File: config.mk
export PLATFORM = ihp-sg13g2
export DESIGN_NAME = gray_pix_packer
export DESIGN_NICKNAME = d
export VERILOG_FILES = /design/src/rtl/gray_pix_packer.sv
export SDC_FILE = /design/constraint.sdc
export NUM_CORES = 1
export LEC_CHECK = 0
export BUFFER_PORTS_ARGS = -buffer_cell sg13g2_buf_2
export CAP_MARGIN = 10
export CORE_MARGIN = 25
export CORE_UTILIZATION = 52
export DETAILED_ROUTE_END_ITERATION = 8
export PLACE_DENSITY = 0.74
export SETUP_SLACK_MARGIN = 0.2
export SKIP_LAST_GASP = 1
export SYNTH_ARGS = -nofsm -noshare
export SYNTH_HDL_FRONTEND = slang
export SYNTH_SLANG_ARGS = --single-unit
File: constraint.sdc
create_clock -name clk -period 2.05 [get_ports clk]
set_input_delay 0.1025 -clock clk [delete_from_list [all_inputs] [get_ports clk]]
set_output_delay 0.1025 -clock clk [all_outputs]
set_load 0.01 [all_outputs]
File: src/rtl/gray_pix_packer.sv
// Float gray value -> 8-bit intensity, packed four pixels per 32-bit word with frame-end marking.
// Optional GRAY_PACK_ROUND_EN selects round-half-away-from-zero; default truncates toward zero.
module gray_pix_packer #(
  parameter int FRAME_PIXELS = 10000
) (
  input  logic        clk,
  input  logic        rst_n,
  input  logic        in_valid,
  output logic        in_ready,
  input  logic [31:0] in_data,
  output logic        out_valid,
  input  logic        out_ready,
  output logic [31:0] out_data,
  output logic [3:0]  out_keep,
  output logic        out_last
);

  localparam logic [19:0] LAST_IDX = 20'(FRAME_PIXELS - 1);

  function automatic logic [7:0] to_byte(input logic [31:0] f);
    logic       s;
    logic [7:0] e;
    logic [22:0] m;
    logic [23:0] mant;
    logic [7:0] sh;
    logic [7:0] q;
`ifdef GRAY_PACK_ROUND_EN
    logic       hb;
    logic [8:0] sum;
`endif
    s    = f[31];
    e    = f[30:23];
    m    = f[22:0];
    mant = {1'b1, m};
    sh   = 8'd150 - e;
    q    = 8'(mant >> sh);
    to_byte = 8'd0;
    if (e == 8'hFF && m != 23'd0)  to_byte = 8'd0;
    else if (s)                     to_byte = 8'd0;
    else if (e == 8'hFF)            to_byte = 8'hFF;
    else if (e >= 8'd135)           to_byte = 8'hFF;
`ifdef GRAY_PACK_ROUND_EN
    else if (e < 8'd126)            to_byte = 8'd0;
    else begin
      // Half bit sits just below the integer part; a carry out to 256 saturates.
      hb  = 1'(mant >> (sh - 8'd1));
      sum = {1'b0, q} + {8'd0, hb};
      to_byte = sum[8] ? 8'hFF : sum[7:0];
    end
`else
    else if (e < 8'd127)            to_byte = 8'd0;
    else                            to_byte = q;
`endif
  endfunction

  logic        c_valid_q, c_valid_d;
  logic [7:0]  c_byte_q, c_byte_d;
  logic [23:0] a_data_q, a_data_d;
  logic [1:0]  a_cnt_q, a_cnt_d;
  logic [19:0] pix_cnt_q, pix_cnt_d;
  logic        o_valid_q, o_valid_d;
  logic [31:0] o_data_q, o_data_d;
  logic [3:0]  o_keep_q, o_keep_d;
  logic        o_last_q, o_last_d;

  logic        c_last, o_free, completes, c_consume;
  logic [31:0] word;
  logic [3:0]  keep;

  always_comb begin
    c_last    = (pix_cnt_q == LAST_IDX);
    o_free    = !o_valid_q || out_ready;
    completes = c_valid_q && (a_cnt_q == 2'd3 || c_last);
    // A completing byte waits for O; any other byte always fits in A.
    c_consume = c_valid_q && (!completes || o_free);
    in_ready  = !c_valid_q || c_consume;

    case (a_cnt_q)
      2'd0:    begin word = {24'd0, c_byte_q};                  keep = 4'h1; end
      2'd1:    begin word = {16'd0, c_byte_q, a_data_q[7:0]};   keep = 4'h3; end
      2'd2:    begin word = {8'd0, c_byte_q, a_data_q[15:0]};   keep = 4'h7; end
      default: begin word = {c_byte_q, a_data_q};               keep = 4'hF; end
    endcase

    c_valid_d = c_valid_q;
    c_byte_d  = c_byte_q;
    a_data_d  = a_data_q;
    a_cnt_d   = a_cnt_q;
    pix_cnt_d = pix_cnt_q;
    o_valid_d = o_valid_q;
    o_data_d  = o_data_q;
    o_keep_d  = o_keep_q;
    o_last_d  = o_last_q;

    if (o_valid_q && out_ready) o_valid_d = 1'b0;

    if (c_consume) begin
      if (completes) begin
        o_valid_d = 1'b1;
        o_data_d  = word;
        o_keep_d  = keep;
        o_last_d  = c_last;
        a_data_d  = 24'd0;
        a_cnt_d   = 2'd0;
      end else begin
        a_data_d = a_data_q | (24'(c_byte_q) << {a_cnt_q, 3'b000});
        a_cnt_d  = a_cnt_q + 2'd1;
      end
      pix_cnt_d = c_last ? 20'd0 : pix_cnt_q + 20'd1;
      c_valid_d = 1'b0;
    end

    if (in_valid && in_ready) begin
      c_valid_d = 1'b1;
      c_byte_d  = to_byte(in_data);
    end
  end

  always_ff @(posedge clk or negedge rst_n) begin
    if (!rst_n) begin
      c_valid_q <= 1'b0;
      c_byte_q  <= 8'd0;
      a_data_q  <= 24'd0;
      a_cnt_q   <= 2'd0;
      pix_cnt_q <= 20'd0;
      o_valid_q <= 1'b0;
      o_data_q  <= 32'd0;
      o_keep_q  <= 4'd0;
      o_last_q  <= 1'b0;
    end else begin
      c_valid_q <= c_valid_d;
      c_byte_q  <= c_byte_d;
      a_data_q  <= a_data_d;
      a_cnt_q   <= a_cnt_d;
      pix_cnt_q <= pix_cnt_d;
      o_valid_q <= o_valid_d;
      o_data_q  <= o_data_d;
      o_keep_q  <= o_keep_d;
      o_last_q  <= o_last_d;
    end
  end

  assign out_valid = o_valid_q;
  assign out_data  = o_data_q;
  assign out_keep  = o_keep_q;
  assign out_last  = o_last_q;

endmodule

==> results of run 1 <==
==> cell usage after synthesis <==
library cell     count  area share
sg13g2_dfrbpq_1     93        0.46
sg13g2_a21oi_1      65       0.060
sg13g2_nor2_1       56       0.041
sg13g2_o21ai_1      37       0.034
sg13g2_nand3_1      31       0.029
sg13g2_nand2_1      25       0.019
sg13g2_buf_1        24       0.018
sg13g2_inv_1        23       0.013
sg13g2_mux2_1       22       0.041
sg13g2_buf_2        21       0.019
sg13g2_mux4_1       20       0.078
sg13g2_a22oi_1      19       0.021
sg13g2_and2_1       19       0.018
sg13g2_xnor2_1      19       0.028
sg13g2_nand2b_1     16       0.015
sg13g2_nor4_1       10       0.011
sg13g2_nor2b_1       9      0.0083
sg13g2_and3_1        7      0.0091
sg13g2_and4_1        7       0.010
sg13g2_buf_4         7       0.010
sg13g2_nand4_1       7      0.0078
sg13g2_a221oi_1      5      0.0074
sg13g2_buf_8         5       0.012
sg13g2_a21o_1        3      0.0039
sg13g2_xor2_1        3      0.0044
sg13g2_a21oi_2       2      0.0030
sg13g2_nand3b_1      2      0.0026
sg13g2_or2_1         2      0.0019
sg13g2_buf_16        1      0.0046
sg13g2_nor2_2        1      0.0011
sg13g2_nor3_1        1     0.00093
sg13g2_nor4_2        1      0.0022
sg13g2_or4_1         1      0.0015
==> metrics by stage <==
step           cell area, sq um  setup slack, ns
2_1_floorplan              9810            0.792
3_3_place_gp              10200            0.397
3_5_place_dp              10200            0.369
4_1_cts                   10700            0.415
5_1_grt                   10700            0.252
6_report                  10700            0.409
==> power breakdown <==
group / internal [W] / switching (W) / total, W
Sequential: 0.00328 / 0.000244 / 0.00352
Combinational: 0.000583 / 0.000708 / 0.00129
Clock: 0.000592 / 0.000421 / 0.00101
==> worst paths after layout <==
check                                           from                         to  slack, ns  cells after the start
min reg2reg                pix_cnt_q[19]$_DFFE_PN0P_  pix_cnt_q[19]$_DFFE_PN0P_       0.28                      1
max                        pix_cnt_q[12]$_DFFE_PN0P_   out_data[28]$_DFFE_PN0P_       0.41                      8
max in group asynchronous                      rst_n   pix_cnt_q[6]$_DFFE_PN0P_       1.12                      4
min                                        out_ready        out_valid$_DFF_PN0_       0.06                      3
min in group asynchronous                      rst_n   out_data[29]$_DFFE_PN0P_       0.37                      2
max reg2reg                pix_cnt_q[12]$_DFFE_PN0P_   out_data[28]$_DFFE_PN0P_       0.41                      8
==> worst reg2reg max path: stages, from the launching register on <==
cell and delay [ns]:
sg13g2_dfrbpq_1 0.22, sg13g2_nor4_1 0.18, sg13g2_and4_1 0.27, sg13g2_a21oi_2 0.11, sg13g2_nor2_2 0.15, sg13g2_buf_1 0.19, sg13g2_buf_1 0.19, sg13g2_buf_1 0.15
sg13g2_o21ai_1 0.06
==> cells by family after synthesis <==
logic type                after synthesis
buffers and inverters                  81
DFF                                    93
muxes                                  42
xor gates and xnor gates               22
AOI/OAI and AO/OA                     131
and+or+nand+nor                       195
==> routing by layer <==
layer   wire length (um)  share of wire
Metal2              9950           0.54
Metal3              7850           0.42
Metal4               709          0.038
Metal5                 0              0
==> sequential cells by signal (all words and copies together), names as in the netlist <==
name and flops:
a_cnt_q 2, a_data_q 24, c_byte_q 8, c_valid_q 1
out_data 32, out_keep 4, out_last 1, out_valid 1
pix_cnt_q 20
==> final cells by class <==
class	count	area [sq um]
flip-flops and latches	93	4560
fillers	954	7410
repair buffers	131	1100
clock inverters	3	16.3
multi-input cells	390	4500
inverters	23	125
clock buffers	17	392
==> cell usage in the layout, fill, tap and decap left out <==
master / n
sg13g2_a21o_1: 3
sg13g2_mux4_1: 20
sg13g2_xnor2_1: 19
sg13g2_and3_1: 7
sg13g2_nand2_1: 25
sg13g2_and2_1: 19
sg13g2_nor2_2: 1
sg13g2_buf_4: 1
sg13g2_buf_1: 55
sg13g2_nor2_1: 56
sg13g2_buf_2: 74
sg13g2_dlygate4sd3_1: 2
sg13g2_mux2_1: 22
sg13g2_inv_1: 26
sg13g2_a21oi_2: 2
sg13g2_o21ai_1: 37
sg13g2_a22oi_1: 19
sg13g2_a21oi_1: 65
sg13g2_nor3_1: 1
sg13g2_and4_1: 7
sg13g2_buf_8: 16
sg13g2_dfrbpq_1: 93
sg13g2_or2_1: 2
sg13g2_nand3b_1: 2
sg13g2_nand4_1: 7
sg13g2_nor2b_1: 9
sg13g2_nand3_1: 31
sg13g2_nor4_1: 10
sg13g2_a221oi_1: 5
sg13g2_or4_1: 1
sg13g2_xor2_1: 3
sg13g2_nand2b_1: 16
sg13g2_nor4_2: 1
==> timing repair <==
action / CTS / global route
endpoints found under the hold margin: 1 / 3
hold buffers: 1 / 1
endpoints found under the setup margin: 0 / 0
gates resized for setup: 0 / 0
==> reports/results.txt, run 1 <==
Status - finished, violations left
Violations in the final reports - fanout limit
Distinct cells, synth - 33
DRC violations left - 0
Clock latency at the later pin of the worst-skew pair - 0.33 ns
Quantity of I/O buffers inserted on ports - 74
Wirelength, routed - 18500 um
Ports placed on the boundary - 75
Type of the worst min-delay path - in -> reg
Xor/xnor cell area share of the yosys netlist - 0.0326
Maximum number of pins on one net before global-route repair - 17
Main combinational cell family by area after synthesis - simple AND/OR/NAND/NOR gates
Number of tap cells inserted - 0
Crit path capture type - flip-flop
Share of layout cells above drive strength 1 - 0.145
Total global routing track utilization - 0.0709
Total number of nets in the final design - 692
Final worst path period share - 0.800
Count of pins over their slew limit - 0
Row Count - 35
Level count of the clock H-tree - 4
Post-synthesis net count - 600
Metal3 Use GR - 0.107
DRT antenna net count - 0
GR peak layer - Metal2
HPWL Detailed - 14500 um
Worst slew margin - 0.843
Wire length of the first global-routing pass - 29900 um
Buffers inserted during post-CTS setup optimization - 0
Final hold viol count - 0
YS warnings - 1
WL/cell - 28.2 um
Area Growth Syn to Fin - 8.99%
Vertical die dimension - 187 um
VDD IR max - 6.43 mV
Final-layout setup total negative slack - 0 ns
Routability-driven placement congestion ratio - 0.514
End-of-flow core utilization - 0.591
Static leakage power - 521 nW
Starting density of the core - 0.542
Vias in the first global route - 4525
Top achievable clock speed - 609 MHz
Post-layout min period - 1.64 ns
Floorplan die area - 0.0351 sq mm
Startpoint kind of the worst setup timing path - flip-flop
Antenna violations before repair - 0
Clk_skew - 0.00572 ns
Clock tree sinks - 93
Unrepaired setup endpoints after global routing - false
Initial DRC count - 351
Routed via count divided by cell count - 6.79
Multiplexer area fraction after synthesis - 0.118
Worst Tran Pin Value - 0.394 ns
Final setup fails - 0
Area share of and/or/nand/nor cells after synthesis - 0.178
Library cell appearing most often on the critical path - sg13g2_buf_1
Worst path slowest cell - sg13g2_and4_1
Overall via count from detail_route - 4459
Startpoint-to-endpoint class of the critical path - reg -> reg
Sequential area share after synthesis - 0.465
Reg clk slew, reported paths - 0.03 ns
Horiz. Die Dim - 187 um
Family with the most delay on the worst path - simple AND/OR/NAND/NOR gates
Metal4 track demand over resource in global routing - 0.000248
Final cell count without fillers - 657
Clock tree from TritonCTS - built
Placed cell count - 635
Power after layout - 0.00583 W
Total congestion overflow after global routing - 0
Core region area - 0.0181 sq mm
Number of max-fanout violations in the final report - 1
Cts bufs inserted - 17
CP max stage delay - 0.27 ns
Avg Inst Size Synth - 17.4 sq um
Ordered list of cells on the worst path - nor4_1 > and4_1 > a21oi_2 > nor2_2 > buf_1 > buf_1 > buf_1 > o21ai_1
CP required - 2.26 ns
Power density of the placed cells - 545 mW/mm^2
Critical Path AT - 1.85 ns
Number of buffers and inverters on the critical path - 3
Synthesized flop and latch total - 93
Clock Tree Root - sg13g2_buf_4
Deepest clock path buffer count - 2
Number of diodes added for antenna fixing - 0
Synthesized instance count - 564
Minimum hold slack - 0.0558 ns
Detailed Routing Iterations Pass 1 - 4
Largest driver fanout on the critical path - 8
Max Cap Viol - 0
Routing usage on Metal2 - 0.185
Compound-gate portion of the synthesized area - 0.130
Mapped cell area - 0.00981 sq mm
(Power assumes the default switching activity.)
==> inputs of run 2 (changes only) <==
==> constraint.sdc (replaced) <==
create_clock -name clk -period 1.59 [get_ports clk]
set_input_delay 0.0795 -clock clk [delete_from_list [all_inputs] [get_ports clk]]
set_output_delay 0.0795 -clock clk [all_outputs]
set_load 0.01 [all_outputs]
==> reports/results.txt, run 2 (synthesized netlist as in run 1, its figures left out) <==
End-of-flow core utilization - 0.620
HPWL Detailed - 14900 um
Final cell count without fillers - 696
CP max stage delay - 0.22 ns
Power after layout - 0.00773 W
Post-layout min period - 1.40 ns
Max Cap Viol - 0
Floorplan die area - 0.0351 sq mm
Violations in the final reports - fanout limit
Reg clk slew, reported paths - 0.04 ns
Worst path slowest cell - sg13g2_and4_2
Type of the worst min-delay path - in -> reg
Most common cell after layout, fill and taps aside - sg13g2_buf_2
Startpoint kind of the worst setup timing path - flip-flop
Level count of the clock H-tree - 4
Clock latency at the later pin of the worst-skew pair - 0.33 ns
Number of max-fanout violations in the final report - 1
Final-layout setup total negative slack - 0 ns
Launch instance of the worst min-delay path - in_data[30]
Largest driver fanout on the critical path - 8
Starting density of the core - 0.542
Placed cell count - 641
Number of buffers and inverters on the critical path - 1
Ordered list of cells on the worst path - and3_1 > and4_2 > a21o_1 > a21oi_1 > buf_1 > a21oi_1 > nor2_1
Crit path capture type - flip-flop
Maximum number of pins on one net before global-route repair - 17
Startpoint of the most critical setup path - pix_cnt_q[10]$_DFFE_PN0P_
Total congestion overflow after global routing - 0
CP required - 1.81 ns
Final worst path period share - 0.880
Worst slew margin - 0.852
Metal4 track demand over resource in global routing - 0.000124
Top achievable clock speed - 714 MHz
Worst Tran Pin Value - 0.370 ns
Deepest clock path buffer count - 2
DRT antenna net count - 0
Reg2reg start - pix_cnt_q[10]$_DFFE_PN0P_
Clock tree sinks - 93
Row Count - 35
Routability-driven placement congestion ratio - 0.508
Share of layout cells above drive strength 1 - 0.191
Clk_skew - 0.00582 ns
Detailed Routing Iterations Pass 1 - 5
Horiz. Die Dim - 187 um
Initial DRC count - 338
Static leakage power - 498 nW
Number of tap cells inserted - 0
Library cell appearing most often on the critical path - sg13g2_a21oi_1
Cts bufs inserted - 17
Area Growth Syn to Fin - 14.4%
Routed via count divided by cell count - 6.77
Vertical die dimension - 187 um
Commonest non-fill, non-tap cells in the layout - sg13g2_buf_2, sg13g2_dfrbpq_1, sg13g2_buf_1
Final setup fails - 0
Clock Tree Root - sg13g2_buf_4
Total number of nets in the final design - 731
Critical Path AT - 1.62 ns
Metal3 Use GR - 0.112
Count of pins over their slew limit - 0
Total global routing track utilization - 0.0739
GR peak layer - Metal2
Routing usage on Metal2 - 0.192
Flip-flop count of the largest register after layout - 32
VDD IR max - 6.79 mV
Startpoint-to-endpoint class of the critical path - reg -> reg
Quantity of I/O buffers inserted on ports - 74
Final hold viol count - 0
Vias in the first global route - 4676
Wirelength, routed - 20000 um
Unrepaired setup endpoints after global routing - true
Antenna violations before repair - 0
Family with the most delay on the worst path - compound AO/OA/AOI/OAI gates
Ports placed on the boundary - 75
Wire length of the first global-routing pass - 30900 um
Number of diodes added for antenna fixing - 0
Power density of the placed cells - 689 mW/mm^2
Overall via count from detail_route - 4711
Core region area - 0.0181 sq mm
WL/cell - 28.7 um
DRC violations left - 0
Clock tree from TritonCTS - built
Status - finished, violations left
Filler Cell Count - 921
run 2: changes by cell type in the layout (fill, tap and decap cells not counted), sizes merged:
cell / delta
dlygate4sd3: +1
buf: +38
run 2: final cells by class:
| type | count | area [sq um] | area share |
|---|---|---|---|
| Timing Repair Buffer | 170 | 1590 | 0.142 |
| Inverter | 23 | 125 | 0.0112 |
| Clock buffer | 17 | 392 | 0.0349 |
| Sequential cell | 93 | 4570 | 0.408 |
| Clock inverter | 3 | 16.3 | 0.00145 |
| Multi-Input combinational cell | 390 | 4520 | 0.403 |
run 2: power breakdown:
part | switching (W) | internal (W) | total [W]
logic | 0.000973 | 0.000888 | 0.00186
registers | 0.000298 | 0.00423 | 0.00453
clock network | 0.000579 | 0.000764 | 0.00134
run 2: metal layers:
layer,wire [um],part of all wire
Metal4,611,0.031
Metal3,8310,0.42
Metal2,11000,0.55
Metal5,4,0.00020
run 2: path summary, 6_finish.rpt:
check                                            to  slack, ns  cells past startpoint
max reg2reg                 a_data_q[6]$_DFFE_PN0P_       0.19                      7
max                         a_data_q[6]$_DFFE_PN0P_       0.19                      7
min in group asynchronous  out_data[31]$_DFFE_PN0P_       0.35                      2
min reg2reg                a_data_q[16]$_DFFE_PN0P_       0.28                      2
min                         c_byte_q[5]$_DFFE_PN0P_       0.12                      4
max in group asynchronous  out_data[11]$_DFFE_PN0P_       0.76                      4
run 2: timing repair:
item / 4_1_cts / 5_1_grt
gates resized for setup: 14 / 22
hold buffers: 3 / 0
setup buffers: 14 / 18
setup endpoints to repair: 51 / 57
gates cloned: 0 / 0
pin swaps: 4 / 7
endpoints found under the hold margin: 5 / 0
run 2: through the flow:
step	cell area, sq um	hold WS (ns)	worst slack [ns]
global route	11200	0.113	0.115
global placement	10300	0.259	0.131
finish	11200	0.123	0.190
floorplan	9810	0.176	0.332
detailed placement	10300	0.271	0.0310
CTS	10900	0.110	0.197
run 2: worst min-delay path, cell delays in order:
cell            delay (ns)
sg13g2_buf_2          0.09
sg13g2_o21ai_1        0.12
sg13g2_nand3_1        0.07
sg13g2_a22oi_1        0.06
==> inputs of run 3 (changes only) <==
--- a/config.mk
+++ b/config.mk
@@ -10,6 +10,7 @@
 export CORE_MARGIN = 25
 export CORE_UTILIZATION = 52
 export DETAILED_ROUTE_END_ITERATION = 8
+export GPL_TIMING_DRIVEN = 0
 export PLACE_DENSITY = 0.74
 export SETUP_SLACK_MARGIN = 0.2
 export SKIP_LAST_GASP = 1
==> reports/results.txt, run 3 (synthesized netlist as in run 1, its figures left out) <==
WL/cell - 31.8 um
Largest driver fanout on the critical path - 4
Number of tap cells inserted - 0
Antenna violations before repair - 0
Area Growth Syn to Fin - 29.5%
DRC violations left - 0
Number of buffers and inverters on the critical path - 2
Worst R2R Setup Slack - 0.13 ns
Metal2 wire length - 12900 um
Horiz. Die Dim - 187 um
Final Cell Area - 0.0127 sq mm
Combinational share of power - 0.312
Wirelength, routed - 23500 um
Final worst path period share - 0.942
Share of layout cells above drive strength 1 - 0.289
Clk_skew - 0.00502 ns
Critical Path AT - 1.42 ns
Crit path capture type - primary output
Commonest non-fill, non-tap cells in the layout - sg13g2_buf_2, sg13g2_dfrbpq_1, sg13g2_buf_1
Maximum number of pins on one net before global-route repair - 17
Routed via count divided by cell count - 6.85
Worst path slowest cell - sg13g2_and4_1
Total number of nets in the final design - 772
Clock latency at the later pin of the worst-skew pair - 0.33 ns
Max Cap Viol - 0
Clock tree sinks - 93
Number of diodes added for antenna fixing - 0
Sw Share - 0.254
Vertical die dimension - 187 um
Final setup fails - 0
Startpoint-to-endpoint class of the critical path - reg -> out
Overall via count from detail_route - 5046
Clk pwr share - 0.160
Quantity of I/O buffers inserted on ports - 70
Static leakage power - 461 nW
Detailed Routing Iterations Pass 1 - 4
Most common cell after layout, fill and taps aside - sg13g2_buf_2
Type of the worst min-delay path - in -> async
Vias in the first global route - 4819
P_sw - 0.00217 W
Minimum hold slack - 0.0574 ns
Cell internal pwr - 0.00639 W
Startpoint kind of the worst setup timing path - flip-flop
Unrepaired setup endpoints after global routing - true
Placed cell count - 680
Placed standard-cell area - 0.0108 sq mm
Ports placed on the boundary - 75
Final cell count without fillers - 737
Flip-flop count of the largest register after layout - 32
Row Count - 35
Seq pwr share - 0.528
Clock tree from TritonCTS - built
Routed length on Metal4 - 1440 um
Deepest clock path buffer count - 2
Total congestion overflow after global routing - 0
Level count of the clock H-tree - 4
Clock Tree Root - sg13g2_buf_4
Starting density of the core - 0.542
Top achievable clock speed - 668 MHz
Cts bufs inserted - 17
Wire length of the first global-routing pass - 33400 um
Power density of the placed cells - 674 mW/mm^2
Worst Tran Pin Value - 0.384 ns
Count of pins over their slew limit - 0
Floorplan die area - 0.0351 sq mm
CP required - 1.51 ns
Post-layout min period - 1.50 ns
Number of max-fanout violations in the final report - 1
Routability-driven placement congestion ratio - 0.507
Reg clk slew, reported paths - 0.04 ns
End-of-flow core utilization - 0.702
Worst slew margin - 0.847
CP max stage delay - 0.22 ns
Family with the most delay on the worst path - simple AND/OR/NAND/NOR gates
Violations in the final reports - fanout limit
DR WL Metal3 - 9060 um
Ordered list of cells on the worst path - nor4_2 > and4_1 > buf_8 > a21o_1 > nand3_1 > buf_2
Final hold viol count - 0
Status - finished, violations left
Core region area - 0.0181 sq mm
Initial DRC count - 392
Total global routing track utilization - 0.0806
HPWL Detailed - 16400 um
DRT antenna net count - 0
VDD IR max - 5.72 mV
run 3: worst paths after layout:
check                                          start                       end  cells after the start
hold reg to reg             a_data_q[17]$_DFFE_PN0P_  a_data_q[17]$_DFFE_PN0P_                      2
max in group asynchronous                      rst_n   c_byte_q[4]$_DFFE_PN0P_                      4
setup / recovery           pix_cnt_q[18]$_DFFE_PN0P_                  in_ready                      6
min in group clk                         in_data[21]   c_byte_q[5]$_DFFE_PN0P_                      5
hold / removal                                 rst_n   out_keep[3]$_DFFE_PN0P_                      2
setup reg to reg           pix_cnt_q[18]$_DFFE_PN0P_   c_byte_q[5]$_DFFE_PN0P_                     10
run 3: power by group through the flow:
stage               Combinational, W  Clock, W  Sequential (W)
global placement             0.00177         0         0.00449
CTS                          0.00207   0.00136         0.00448
detailed placement           0.00189         0         0.00451
global route                 0.00289   0.00147         0.00457
finish                       0.00267   0.00137         0.00452
floorplan                    0.00107         0         0.00454
run 3: worst register-to-register path: stages (launching register included):
cell and delay [ns]:
sg13g2_dfrbpq_2 0.19, sg13g2_nor4_2 0.16, sg13g2_and4_1 0.22, sg13g2_buf_8 0.09, sg13g2_nand4_1 0.16, sg13g2_nand3_1 0.12, sg13g2_buf_8 0.10, sg13g2_buf_16 0.07
sg13g2_nand2b_1 0.08, sg13g2_buf_8 0.10, sg13g2_a22oi_1 0.06
run 3: repair_timing:
| action | in CTS | in global routing |
|---|---|---|
| setup endpoints to repair | 73 | 75 |
| hold buffers | 2 | 0 |
| endpoints found under the hold margin | 2 | 0 |
| setup buffers | 20 | 15 |
| pin swaps | 7 | 25 |
| resized for setup | 49 | 99 |
run 3: area by class of cell:
class | count | area [sq um]
clock buffer | 17 | 392
buffer | 58 | 992
multi-input combinational | 390 | 4740
fill | 767 | 5400
inverter | 23 | 125
clock inverter | 3 | 16.3
sequential | 93 | 4570
timing repair buffer | 153 | 1860
run 3: through the flow:
stage / power (W) / worst slack [ns] / setup TNS [ns]
floorplan: 0.00561 / 0.332 / 0
global placement: 0.00626 / 0.168 / 0
detailed placement: 0.00640 / -0.224 / -8.51
CTS: 0.00791 / 0.143 / 0
global route: 0.00893 / -0.0117 / -0.0117
finish: 0.00856 / 0.0927 / 0
run 3: metal layers:
metal   up-vias  part of all wire  GRT usage
Metal2     2386              0.55      0.215
Metal5        -            0.0018          0
Metal3      238              0.39      0.116
Metal4        4             0.061    0.00186
Metal1     2418                 -          -
